==> src/rtl/chess_mem_pkg.sv <==
// chess_mem_pkg
// Shared types and constants for the move-list SDRAM writer.
//   move_t      : packed 16-bit encoded move (flags, promo, to, from)
//   HDR_OFFSET  : byte offset of the count header from the list base
//   MOVE_STRIDE : byte distance between consecutive 16-bit list words
//   state_t     : writer FSM states
package chess_mem_pkg;

  typedef struct packed {
    logic [1:0] flags;
    logic [1:0] promo;
    logic [5:0] to_sq;
    logic [5:0] from_sq;
  } move_t;

  localparam int unsigned HDR_OFFSET  = 0;
  localparam int unsigned MOVE_STRIDE = 2;

  typedef enum logic [1:0] {
    IDLE,
    FILL,
    DRAIN,
    HEADER
  } state_t;

  // The header word carries the stored move count in its low byte.
  function automatic logic [15:0] header_word(input logic [7:0] count);
    return {8'h00, count};
  endfunction

endpackage

==> src/rtl/move_fifo.sv <==
// move_fifo
// Synchronous FIFO buffering moves between the generator stream and the
// Avalon write path. Push and pop may occur in the same cycle, including
// while full (the pop frees the slot the push fills).
//   i_clk, i_reset : clock, asynchronous active-high reset (flushes FIFO)
//   i_push, i_wdata: write strobe and data
//   i_pop          : read strobe; o_rdata shows the head entry
//   o_full/o_empty : occupancy flags, combinational from o_count
//   o_count        : number of entries currently stored
module move_fifo #(
  parameter int FIFO_DEPTH = 16,
  parameter int W          = 16
) (
  input  logic                        i_clk,
  input  logic                        i_reset,
  input  logic                        i_push,
  input  logic [W-1:0]                i_wdata,
  input  logic                        i_pop,
  output logic [W-1:0]                o_rdata,
  output logic                        o_full,
  output logic                        o_empty,
  output logic [$clog2(FIFO_DEPTH):0] o_count
);

  localparam int AW = $clog2(FIFO_DEPTH);

  logic [W-1:0]  r_mem [FIFO_DEPTH];
  logic [AW-1:0] r_wptr;
  logic [AW-1:0] r_rptr;
  logic [AW:0]   r_count;
  logic          w_push;
  logic          w_pop;

  assign o_full  = (r_count == (AW+1)'(FIFO_DEPTH));
  assign o_empty = (r_count == '0);
  assign o_count = r_count;
  assign o_rdata = r_mem[r_rptr];

  // A push while full is only legal when a pop frees the head slot.
  assign w_pop  = i_pop && !o_empty;
  assign w_push = i_push && (!o_full || w_pop);

  always_ff @(posedge i_clk) begin
    if (w_push) r_mem[r_wptr] <= i_wdata;
  end

  // Pointers wrap naturally because the depth is a power of two.
  always_ff @(posedge i_clk or posedge i_reset) begin
    if (i_reset) begin
      r_wptr  <= '0;
      r_rptr  <= '0;
      r_count <= '0;
    end else begin
      if (w_push) r_wptr <= r_wptr + 1'b1;
      if (w_pop)  r_rptr <= r_rptr + 1'b1;
      case ({w_push, w_pop})
        2'b10:   r_count <= r_count + 1'b1;
        2'b01:   r_count <= r_count - 1'b1;
        default: r_count <= r_count;
      endcase
    end
  end

endmodule

==> src/rtl/move_list_writer.sv <==
// move_list_writer
// Avalon-MM write master that collects a stream of 16-bit moves through a
// FIFO and writes them as a contiguous list into SDRAM. Move i lands at
// base + 2*(i+1); the count header is written last at base, then done pulses.
// Optional build macro MOVE_WR_CHECKSUM_EN: o_checksum is the running XOR
// of every stored move; otherwise o_checksum is tied to zero.
//   i_clk, i_reset        : clock, asynchronous active-high reset
//   i_start, i_base_addr  : begin a list at the given 2-byte aligned address
//   i_mv_valid/data/last  : move stream in, o_mv_ready back-pressure
//   o_avm_*, i_avm_waitrequest : Avalon-MM write master
//   o_busy, o_done        : activity flag, completion pulse
//   o_move_count          : moves stored in current/last list
//   o_overflow            : sticky, a move beyond MAX_MOVES was dropped
//   o_checksum            : XOR of stored moves (optional)
module move_list_writer
  import chess_mem_pkg::*;
#(
  parameter int FIFO_DEPTH = 16,
  parameter int ADDR_W     = 32,
  parameter int MAX_MOVES  = 255
) (
  input  logic              i_clk,
  input  logic              i_reset,
  input  logic              i_start,
  input  logic [ADDR_W-1:0] i_base_addr,
  input  logic              i_mv_valid,
  input  logic [15:0]       i_mv_data,
  input  logic              i_mv_last,
  output logic              o_mv_ready,
  output logic [ADDR_W-1:0] o_avm_address,
  output logic              o_avm_write,
  output logic [15:0]       o_avm_writedata,
  output logic [1:0]        o_avm_byteenable,
  input  logic              i_avm_waitrequest,
  output logic              o_busy,
  output logic              o_done,
  output logic [7:0]        o_move_count,
  output logic              o_overflow,
  output logic [15:0]       o_checksum
);

  localparam int              CNT_W   = $clog2(FIFO_DEPTH) + 1;
  localparam logic [7:0]      MAX_CNT = 8'(MAX_MOVES);
  localparam logic [ADDR_W-1:0] STRIDE = ADDR_W'(MOVE_STRIDE);
  localparam logic [ADDR_W-1:0] HDR    = ADDR_W'(HDR_OFFSET);

  state_t            r_state;
  state_t            w_next;
  logic [ADDR_W-1:0] r_base;
  logic [ADDR_W-1:0] r_next_addr;
  logic [ADDR_W-1:0] r_avm_address;
  logic              r_avm_write;
  logic [15:0]       r_avm_writedata;
  logic              r_done;
  logic              r_overflow;
  logic [7:0]        r_count;
  logic              r_stg_valid;
  move_t             r_stg_data;

  logic [15:0]       w_fifo_rdata;
  logic              w_fifo_full;
  logic              w_fifo_empty;
  logic [CNT_W-1:0]  w_fifo_count;
  logic              w_start;
  logic              w_mv_ready;
  logic              w_beat;
  logic              w_push;
  logic              w_drop;
  logic              w_accept;
  logic              w_load_avm;
  logic              w_pop;

  move_fifo #(.FIFO_DEPTH(FIFO_DEPTH), .W(16)) u_fifo (
    .i_clk   (i_clk),
    .i_reset (i_reset),
    .i_push  (w_push),
    .i_wdata (i_mv_data),
    .i_pop   (w_pop),
    .o_rdata (w_fifo_rdata),
    .o_full  (w_fifo_full),
    .o_empty (w_fifo_empty),
    .o_count (w_fifo_count)
  );

  assign w_start    = (r_state == IDLE) && i_start;
  assign w_mv_ready = (r_state == FILL) && !w_fifo_full;
  assign w_beat     = i_mv_valid && w_mv_ready;
  assign w_push     = w_beat && (r_count < MAX_CNT);
  assign w_drop     = w_beat && !(r_count < MAX_CNT);
  assign w_accept   = r_avm_write && !i_avm_waitrequest;

  // A staging register sits between the FIFO head and the bus registers,
  // giving the two-edge stream-to-bus latency while still allowing a new
  // write every cycle once the pipeline is primed.
  assign w_load_avm = r_stg_valid && (!r_avm_write || w_accept);
  assign w_pop      = !w_fifo_empty && (!r_stg_valid || w_load_avm);

  always_ff @(posedge i_clk or posedge i_reset) begin
    if (i_reset) r_state <= IDLE;
    else         r_state <= w_next;
  end

  // DRAIN waits until every move word has left the FIFO, the staging
  // register and the bus, so the header is strictly the last write.
  always_comb begin
    w_next = r_state;
    case (r_state)
      IDLE:   if (i_start) w_next = FILL;
      FILL:   if (i_mv_last && (!i_mv_valid || w_mv_ready)) w_next = DRAIN;
      DRAIN:  if ((w_fifo_count == '0) && !r_stg_valid && !r_avm_write) w_next = HEADER;
      HEADER: if (w_accept) w_next = IDLE;
      default: w_next = IDLE;
    endcase
  end

  // Bus registers only change when idle or on acceptance, which keeps
  // address/data/write stable across waitrequest stalls.
  always_ff @(posedge i_clk or posedge i_reset) begin
    if (i_reset) begin
      r_base          <= '0;
      r_next_addr     <= '0;
      r_avm_address   <= '0;
      r_avm_write     <= 1'b0;
      r_avm_writedata <= '0;
      r_done          <= 1'b0;
      r_overflow      <= 1'b0;
      r_count         <= '0;
      r_stg_valid     <= 1'b0;
      r_stg_data      <= '0;
    end else begin
      r_done <= (r_state == HEADER) && w_accept;
      if (w_start) begin
        r_base      <= i_base_addr;
        r_next_addr <= i_base_addr + STRIDE;
        r_count     <= '0;
        r_overflow  <= 1'b0;
      end
      if (w_push) r_count    <= r_count + 8'd1;
      if (w_drop) r_overflow <= 1'b1;
      if (w_pop) begin
        r_stg_valid <= 1'b1;
        r_stg_data  <= move_t'(w_fifo_rdata);
      end else if (w_load_avm) begin
        r_stg_valid <= 1'b0;
      end
      if ((r_state == DRAIN) && (w_next == HEADER)) begin
        r_avm_write     <= 1'b1;
        r_avm_address   <= r_base + HDR;
        r_avm_writedata <= header_word(r_count);
      end else if (w_load_avm) begin
        r_avm_write     <= 1'b1;
        r_avm_address   <= r_next_addr;
        r_avm_writedata <= r_stg_data;
        r_next_addr     <= r_next_addr + STRIDE;
      end else if (w_accept) begin
        r_avm_write <= 1'b0;
      end
    end
  end

`ifdef MOVE_WR_CHECKSUM_EN
  logic [15:0] r_checksum;

  // Only moves actually stored contribute; dropped overflow moves do not.
  always_ff @(posedge i_clk or posedge i_reset) begin
    if (i_reset)     r_checksum <= '0;
    else if (w_start) r_checksum <= '0;
    else if (w_push)  r_checksum <= r_checksum ^ i_mv_data;
  end

  assign o_checksum = r_checksum;
`else
  assign o_checksum = 16'h0000;
`endif

  assign o_mv_ready       = w_mv_ready;
  assign o_avm_address    = r_avm_address;
  assign o_avm_write      = r_avm_write;
  assign o_avm_writedata  = r_avm_writedata;
  assign o_avm_byteenable = 2'b11;
  assign o_busy           = (r_state != IDLE);
  assign o_done           = r_done;
  assign o_move_count     = r_count;
  assign o_overflow       = r_overflow;

endmodule

==> config.mk <==
export PLATFORM = ihp-sg13g2
export DESIGN_NAME = move_list_writer
export DESIGN_NICKNAME = d
export VERILOG_FILES = /design/src/rtl/chess_mem_pkg.sv /design/src/rtl/move_fifo.sv /design/src/rtl/move_list_writer.sv
export SDC_FILE = /design/constraint.sdc
export NUM_CORES = 1
export LEC_CHECK = 0
export BUFFER_PORTS_ARGS = -buffer_cell sg13g2_buf_2
export CAP_MARGIN = 30
export CORE_UTILIZATION = 60
export CTS_BUF_LIST = sg13g2_buf_16
export DETAILED_ROUTE_END_ITERATION = 10
export GPL_TIMING_DRIVEN = 0
export PLACE_DENSITY = 0.81
export RECOVER_POWER = 25
export SLEW_MARGIN = 40
export SYNTH_ARGS = -nofsm -noshare
export SYNTH_HDL_FRONTEND = slang
export SYNTH_HIERARCHICAL = 1
export SYNTH_SLANG_ARGS = --single-unit
==> constraint.sdc <==
create_clock -name i_clk -period 9.8 [get_ports i_clk]
set_clock_uncertainty 0.2 [all_clocks]
set_input_delay 1.96 -clock i_clk [delete_from_list [all_inputs] [get_ports i_clk]]
set_output_delay 1.96 -clock i_clk [all_outputs]
set_load 0.03 [all_outputs]
==> reports/metrics.yaml, run 1 <==
placed_design:
  gp_congestion: 0.494
  dp_hpwl_um: 60500
  portBuffers: 94
  post-place-ws_ps: 4920
timing:
  finalWorstPathRequiredPeriod_ps: 4760
  fin_crit_sh: 0.486
  worst_pin_slew_ps: 530
  worst_slack_ps: 5040
  fin_setup_tns_ps: 0
  drv_fanout: 0
  hold_violations: 0
  slew-limit-headroom: 0.789
  clock.fmax_mhz: 210
  maxSlewViolCount: 0
  setup_viol: 0
  rsz0062_at_grt: "no"
pwr:
  p_leak_uw: 1.42
  ir_drop_uv: 2480
  powerDensity_mw_per_mm2: 149
clocking:
  clk_pin_slew_ps: 20
  numCtsBuffers: 61
  cts_tree: "built"
  cts.sinks: 411
  cts.htree.levels: 3
  ctsHoldBuffers: 0
  cts_root_buf: "buf_16"
  cts_setup_buffers: 0
  clock_latency_ps: 280
  ctsResizeCount: 0
  ctsLongestPathBuffers: 3
route:
  via_per_inst: 6.54
  routed_wl_um: 77800
  vias: 14400
  wire_per_inst_um: 35.4
  ant_nets: 0
  route.detailed.drc: 0
  dr.pass1.iters: 5
  drtIter0Drc: 830
setup_path:
  max_stage_delay_ps: 290
  crit_buf_inv: 10
  required_ps: 9750
  crit_type: "in -> reg"
  slowest_stage: "buf_1"
  crit_top_cell: "buf_1"
  crit_chain: "buf_1 -> and2_1 -> buf_1 -> a21oi_1 -> buf_1 -> buf_1 -> buf_1 -> buf_4 -> nand3b_1 -> buf_4 -> nand3b_1 -> nor2_1 -> buf_8 -> buf_16 -> buf_1 -> mux2_1"
  end_kind: "register"
  worstPathArrival_ps: 4700
  startpoint_type: "input pin"
  r2r_slack_ps: 6620
  crit_fanout: 8
  crit_family: "buffers and inverters"
logic_synthesis:
  synth_ff_type: "dfrbpq_1"
  synth_warnings: 4
  synth_area_per_cell_um2: 22.4
  netlist_instances: 1649
  netlist_area_mm2: 0.0369
  ys_types: 40
  synth-seq-cells: 411
  synth_top_cell_area_share: 0.546
  synthTopCellsByArea: "dfrbpq_1, mux2_1, mux4_1"
  synth_area_leader_cell: "dfrbpq_1"
  ys_seq_area_frac: 0.546
die:
  die_x_um: 283
  dieArea_mm2: 0.0800
  core_mm2: 0.0607
  nWellTaps: 0
  row_count: 65
  initial_core_util: 0.607
  io_pins: 133
  die_y_um: 283
min_path:
  min-delay-path-class: "reg -> reg"
grt:
  globalRoutemetal4Util: 0.00612
  grtUsagemetal2: 0.317
  grt_antenna_before_repair: 0
  top_usage_layer: "Metal2"
  grt_pass1_vias: 14600
  gr-total-overflow: 0
  grt_pass1_wl_um: 116000
  use_metal3: 0.193
  grt_max_degree: 9
  grt_use_total: 0.126
finish:
  num_antenna_cells: 0
  final_cell_mix: "dfrbpq_1, mux2_1, buf_1"
  nets: 2248
  layout_commonest_cell: "dfrbpq_1"
  area.growth.synth_to_final_pct: 17.8
  drive_gt1_frac: 0.0938
flow_run:
  cap_violations: 0
outcome:
  outcome: "finished clean"
[synth_stat cells, types with 25 or more instances]
| library cell | number |
|---|---|
| nand2_1 | 147 |
| a22oi_1 | 44 |
| mux4_1 | 46 |
| o21ai_1 | 107 |
| nand3_1 | 49 |
| nand2b_1 | 37 |
| nor2_1 | 46 |
| dfrbpq_1 | 411 |
| buf_1 | 91 |
| nand4_1 | 27 |
| mux2_1 | 352 |
| buf_8 | 25 |
| inv_1 | 26 |
| buf_4 | 29 |
[final cells by class]
type | instances | area [um^2]
Buffer | 179 | 2350
Fill cell | 2482 | 17300
Timing Repair Buffer | 211 | 1600
Clock buffer | 66 | 2990
Inverter | 26 | 142
Tie cell | 274 | 1990
Multi-Input combinational cell | 1030 | 14200
Sequential cell | 411 | 20100
[kinds of logic (layout without fill, tap and decap cells)]
| kind of cell | Yosys count | in the layout | share of synthesized area |
|---|---|---|---|
| AOI/OAI and AO/OA | 192 | 192 | 0.0517 |
| xor gates and xnor gates | 41 | 41 | 0.0161 |
| buffers and inverters | 205 | 482 | 0.0678 |
| DFF | 411 | 411 | 0.546 |
| muxes | 404 | 404 | 0.224 |
| other | 3 | 274 | 0.000591 |
| and+or+nand+nor | 393 | 393 | 0.0935 |
[where the power goes]
group / switching [uW] / total (uW) / internal (uW)
registers: 217 / 3280 / 3070
logic: 898 / 1730 / 837
clock network: 490 / 1470 / 978
total: 1600 / 6490 / 4880
[stage by stage]
step / cell area, um^2 / instances / util / hold slack [ps] / power [uW]
2_1_floorplan: 38800 / 1920 / - / 62.6 / 4450
3_3_place_gp: 39700 / 2014 / 0.653 / 64.4 / 4890
3_5_place_dp: 40500 / 2131 / 0.667 / 77.1 / 5020
4_1_cts: 43500 / 2197 / 0.717 / 84.9 / 6490
5_1_grt: 43400 / 2197 / 0.715 / 101 / 6710
6_report: 43400 / 2197 / 0.715 / 80.0 / 6490
[worst register-to-register path: stages, from the launching register on]
cell      delay (ps)
dfrbpq_1         230
buf_16           100
or4_1            110
nor2_1            80
a21oi_1           80
buf_1            250
buf_1            200
buf_1            260
buf_4            190
nand3b_1         100
buf_4            120
nand3b_1         210
nor2_1           150
buf_8            130
buf_16            80
buf_1            290
mux2_1           260
[final timing paths]
path	start	end	cells past startpoint
worst max-delay path	i_avm_waitrequest	u_fifo/r_mem[10][7]	16
worst min-delay path	o_avm_address[7]	o_avm_address[7]	2
min in group asynchronous	i_reset	u_fifo/o_count[3]	3
worst max register to register	u_fifo/o_count[1]	u_fifo/r_mem[10][7]	16
max in group asynchronous	i_reset	r_base[25]	6
worst min register to register	o_avm_address[7]	o_avm_address[7]	2
[metal layers]
metal / part of all wire / wire [um]
Metal5: 0.00015 / 12
Metal4: 0.053 / 4140
Metal3: 0.43 / 33600
Metal2: 0.51 / 40000
[registers in the layout (all words and copies together), names as in the netlist]
name	cells
o_avm_writedata	16
r_stg_data	16
o_done	1
o_avm_write	1
r_next_addr	32
u_fifo/r_rptr	4
o_avm_address	32
r_base	32
r_state	2
o_move_count	8
u_fifo/o_count	5
u_fifo/r_mem	256
u_fifo/r_wptr	4
r_stg_valid	1
o_overflow	1
(Power assumes the default switching activity.)
==> run 2, diff against run 1 <==
Settings changed: ABC_AREA set to 1, CORE_UTILIZATION 60 to 54, PLACE_DENSITY 0.81 to 0.77.
Clock period 9.8 ns to 3.8 ns, I/O delays scaled along.
==> reports/metrics.yaml, run 2 <==
outcome:
  outcome: "finished clean"
route:
  ant_nets: 0
  wire_per_inst_um: 33.6
  dr.pass1.iters: 5
  routed_wl_um: 92900
  via_per_inst: 6.49
  route.detailed.drc: 0
  vias: 17900
  drtIter0Drc: 1556
min_path:
  min-delay-path-class: "reg -> reg"
clocking:
  clk_pin_slew_ps: 20
  ctsHoldBuffers: 0
  ctsLongestPathBuffers: 3
  cts_root_buf: "buf_16"
  cts_setup_buffers: 0
  numCtsBuffers: 61
  ctsResizeCount: 0
  clock_latency_ps: 280
  cts_tree: "built"
  cts.htree.levels: 3
  cts.sinks: 411
logic_synthesis:
  ys_seq_area_frac: 0.574
  synth_compound_area_frac: 0.156
  netlist_area_mm2: 0.0351
  muxShareOfSynthArea: 0.00988
  synth_ff_type: "dfrbpq_1"
  synth_commonest_cells: "nand2_1, o21ai_1, dfrbpq_1"
  synth_area_per_cell_um2: 16.3
  synth-seq-cells: 411
  netlist_instances: 2151
  synthSimpleGateAreaFrac: 0.189
  synth_warnings: 4
  synth_area_leader_cell: "dfrbpq_1"
  ys_types: 34
  synth_most_common_cell: "nand2_1"
  synthTopCellsByArea: "dfrbpq_1, o21ai_1, nand2_1"
  synth_comb_area_leader: "simple AND/OR/NAND/NOR gates"
  synth_xor_xnor_area_share: 0.00621
  synth_top_cell_area_share: 0.574
die:
  nWellTaps: 0
  core_mm2: 0.0644
  die_y_um: 290
  io_pins: 133
  initial_core_util: 0.545
  row_count: 67
  dieArea_mm2: 0.0840
  die_x_um: 290
finish:
  num_antenna_cells: 0
  layout_commonest_cell: "nand2_1"
  largest_reg_flops: 256
  nets: 2818
  final_cell_mix: "nand2_1, o21ai_1, dfrbpq_1"
  area.growth.synth_to_final_pct: 20.2
  largest_register: "u_fifo/r_mem"
  fill_cells: 3155
  drive_gt1_frac: 0.0849
grt:
  use_metal3: 0.216
  globalRoutemetal4Util: 0.0298
  gr-total-overflow: 0
  grt_use_total: 0.141
  grt_pass1_wl_um: 135000
  grtUsagemetal2: 0.334
  grt_max_degree: 9
  top_usage_layer: "Metal2"
  grt_pass1_vias: 17400
  grt_antenna_before_repair: 0
timing:
  maxSlewViolCount: 0
  setup_viol: 0
  drv_fanout: 0
  hold_slack_ps: 86.7
  fin_setup_tns_ps: 0
  slew-limit-headroom: 0.791
  clock.fmax_mhz: 289
  hold_violations: 0
  rsz0062_at_grt: "no"
  worst_pin_slew_ps: 525
  fin_crit_sh: 0.909
  finalWorstPathRequiredPeriod_ps: 3460
pwr:
  p_leak_uw: 1.65
  powerDensity_mw_per_mm2: 406
  power.total_uw: 17100
  ir_drop_uv: 9430
setup_path:
  worstPathArrival_ps: 3400
  end_kind: "register"
  r2r_slack_ps: 1010
  crit_fanout: 4
  startpoint_type: "input pin"
  crit_type: "in -> reg"
  required_ps: 3740
flow_run:
  cap_violations: 0
placed_design:
  dp_hpwl_um: 73100
  portBuffers: 114
  gp_congestion: 0.522
## run 2: cell types whose count changed in the layout (fill, tap and decap cells not counted), sizes merged, moves of 22 or more
cell / change
mux2: -339
o21ai: +305
nand2: +303
inv: +137
nand3: +79
nand2b: +64
buf: +54
mux4: -46
a21oi: +37
a22oi: +25
xor2: -22
## run 2: cells by family (layout without fill, tap and decap cells)
| kind of cell | count (synthesis) | count (layout) |
|---|---|---|
| and+or+nand+nor | 806 | 806 |
| AOI/OAI and AO/OA | 572 | 572 |
| DFF | 411 | 411 |
| buffers and inverters | 325 | 670 |
| muxes | 19 | 19 |
| xor gates and xnor gates | 15 | 15 |
| other | 3 | 274 |
## run 2: power by group
group          total (uW)  switching [uW]  internal [uW]
clock network        3830            1310           2520
registers            8920             659           8270
logic                4390            2930           1450
total               17100            4900          12200
## run 2: per-stage QoR
step | instances | cell area, um^2 | utilization | setup WS (ps)
after CTS | 2767 | 42300 | 0.656 | 440
after global routing | 2767 | 42200 | 0.655 | 74.5
after detailed placement | 2701 | 39300 | 0.610 | 171
final | 2767 | 42200 | 0.655 | 345
after floorplan | 2422 | 37100 | - | 210
after global placement | 2536 | 38100 | 0.591 | -702
## run 2: metal layers
metal | part of all wire | routed length, um
Metal5 | 0.0060 | 553
Metal4 | 0.12 | 10900
Metal3 | 0.43 | 39700
Metal2 | 0.45 | 41700
## run 2: critical path, stage by stage
cell     delay (ps)
buf_2            90
nand2_2          70
nor3_2          120
nand4_1         250
nor3_2          170
nand4_1         270
nor3_2          160
nand3_1         230
nor3_2          160
nand3_1         250
nor3_2          140
nand3_1         240
nor3_2          170
nand2_1         120
nand2_1          60
nand3_1          70
o21ai_1          60
## run 2: final timing paths
check | start | endpoint | cells after the start
min reg2reg | u_fifo/r_mem[6][12] | u_fifo/r_mem[6][12] | 2
max in group asynchronous | i_reset | o_avm_address[16] | 6
min in group asynchronous | i_reset | u_fifo/o_count[1] | 3
min | u_fifo/r_mem[6][12] | u_fifo/r_mem[6][12] | 2
max reg2reg | u_fifo/o_count[0] | u_fifo/r_mem[1][14] | 16
max | i_base_addr[1] | r_next_addr[30] | 17
## run 2: final cells by class
class                   instances  area [um^2]  area share
plain buffers                 162         1360      0.0321
clock buffers                  66         2990      0.0710
inverters                     163          902      0.0214
multi-input cells            1412        12700       0.300
flip-flops and latches        411        20100       0.477
tie cells                     274         1990      0.0471
repair buffers                279         2160      0.0512
==> run 3, diff against run 2 <==
Settings changed: PLACE_DENSITY 0.77 to 0.78.
==> reports/metrics.yaml, run 3 (synthesis gave the netlist of run 2 again) <==
setup_path:
  r2r-start: "u_fifo/o_count[0]"
  rr_endpoint: "u_fifo/r_mem[1][9]"
  end_kind: "register"
  crit_fanout: 4
  r2r_cells: 17
  crit_type: "in -> reg"
  max_stage_delay_ps: 270
  slowest_stage: "nand4_1"
  crit_chain: "buf_2 -> nand2_2 -> nor3_2 -> nand4_1 -> nor3_2 -> nand4_1 -> nor3_2 -> nand3_1 -> nor3_2 -> nand3_1 -> nor3_2 -> nand3_1 -> nor3_2 -> nand3_1 -> nand2_1 -> nand3_1 -> nand2_1"
  crit_top_cell: "nor3_2"
  required_ps: 3760
  crit_buf_inv: 1
  startpoint_type: "input pin"
  crit_family: "simple AND/OR/NAND/NOR gates"
  r2r_slack_ps: 1050
  worstPathArrival_ps: 3380
pwr:
  power.total_uw: 17100
  seq_power_share: 0.521
  clkPwrFrac: 0.224
  power.switching_uw: 4900
  ir_drop_uv: 9460
  p_sw_frac: 0.286
  internal_power_uw: 12200
  powerDensity_mw_per_mm2: 406
  share_comb_of_total_power: 0.256
  p_leak_uw: 1.64
timing:
  maxSlewViolCount: 0
  setup_viol: 0
  finalWorstPathRequiredPeriod_ps: 3420
  worst_pin_slew_ps: 468
  fin_crit_sh: 0.899
  hold_violations: 0
  slew-limit-headroom: 0.813
  hold_slack_ps: 87.7
  drv_fanout: 0
  rsz0062_at_grt: "no"
  clock.fmax_mhz: 293
placed_design:
  place_area_mm2: 0.0393
  placed_cells: 2702
  dp_hpwl_um: 72600
  gp_congestion: 0.519
  portBuffers: 114
grt:
  grt_pass1_vias: 17700
  grt_max_degree: 9
  grt_pass1_wl_um: 135000
  grt_use_total: 0.141
  grt_antenna_before_repair: 0
  gr-total-overflow: 0
die:
  dieArea_mm2: 0.0840
  core_mm2: 0.0644
  row_count: 67
  die_x_um: 290
  io_pins: 133
  die_y_um: 290
  nWellTaps: 0
  initial_core_util: 0.545
route:
  dr.pass1.iters: 5
  wire_per_inst_um: 33.4
  routed_wl_um: 92400
  routed-wl-metal3_um: 39500
  via_per_inst: 6.49
  drtIter0Drc: 1729
  ant_nets: 0
  vias: 18000
  wl_metal2_um: 40600
  wl_metal4_um: 11900
  route.detailed.drc: 0
min_path:
  min-delay-start: "u_fifo/r_mem[0][12]"
  hold_end: "u_fifo/r_mem[0][12]"
  min-delay-path-class: "reg -> reg"
  hold_path_depth: 2
finish:
  nets: 2819
  num_antenna_cells: 0
  fill_cells: 3163
  largest_reg_flops: 256
  layout_commonest_cell: "nand2_1"
  drive_gt1_frac: 0.0842
  final_cell_mix: "nand2_1, o21ai_1, dfrbpq_1"
  final_core_util: 0.655
  area.growth.synth_to_final_pct: 20.2
  fin_area_mm2: 0.0422
  largest_register: "u_fifo/r_mem"
  layout.cells.non_filler: 2768
clocking:
  clk_pin_slew_ps: 30
  cts.sinks: 411
  numCtsBuffers: 61
  cts_tree: "built"
  cts_setup_buffers: 0
  ctsResizeCount: 0
  cts.htree.levels: 3
  ctsLongestPathBuffers: 3
  ctsHoldBuffers: 0
  clock_latency_ps: 290
  cts_root_buf: "buf_16"
flow_run:
  cap_violations: 0
outcome:
  outcome: "finished clean"
==> run 3: through the flow <==
| stage | TNS (ps) | setup WS [ps] |
|---|---|---|
| 2_1_floorplan | 0 | 210 |
| 3_3_place_gp | -94260 | -711 |
| 3_5_place_dp | 0 | 170 |
| 4_1_cts | 0 | 450 |
| 5_1_grt | 0 | 119 |
| 6_report | 0 | 384 |
==> run 3: how the worst max path moves through the flow <==
| stage | startpoint | slack [ps] | cells past startpoint | to |
|---|---|---|---|---|
| final | i_base_addr[2] | 380 | 17 | r_next_addr[31] |
| after global routing | i_base_addr[1] | 120 | 17 | r_next_addr[30] |
| after CTS | i_base_addr[2] | 450 | 17 | r_next_addr[30] |
| after detailed placement | i_base_addr[2] | 170 | 17 | r_next_addr[31] |
| after global placement | i_reset | -710 | 2 | o_avm_address[24] |
| after floorplan | i_reset | 210 | 1 | o_avm_address[0] |
==> run 3: layout make-up <==
class | instances | area [um^2] | share of cell area
plain buffers | 162 | 1360 | 0.0321
clock buffers | 66 | 2990 | 0.0710
inverters | 163 | 902 | 0.0214
multi-input cells | 1412 | 12700 | 0.300
flip-flops and latches | 411 | 20100 | 0.477
tie cells | 274 | 1990 | 0.0471
repair buffers | 280 | 2160 | 0.0513
==> run 3: power groups by stage <==
stage	logic, uW	registers, uW	clock network, uW
global placement	3860	8910	0
global route	4750	9030	3970
floorplan	2440	8970	0
detailed placement	4280	8950	0
finish	4380	8920	3840
CTS	4320	8910	3820
==> run 3: worst min-delay path: stages, from the launching register on <==
cell and delay [ps]:
dfrbpq_1 170, nand2_1 40, o21ai_1 40
==> run 3: layer usage <==
metal,track usage,share of wire
Metal2,0.334,0.44
Metal3,0.216,0.43
Metal4,0.0291,0.13
Metal5,0.0000815,0.0036
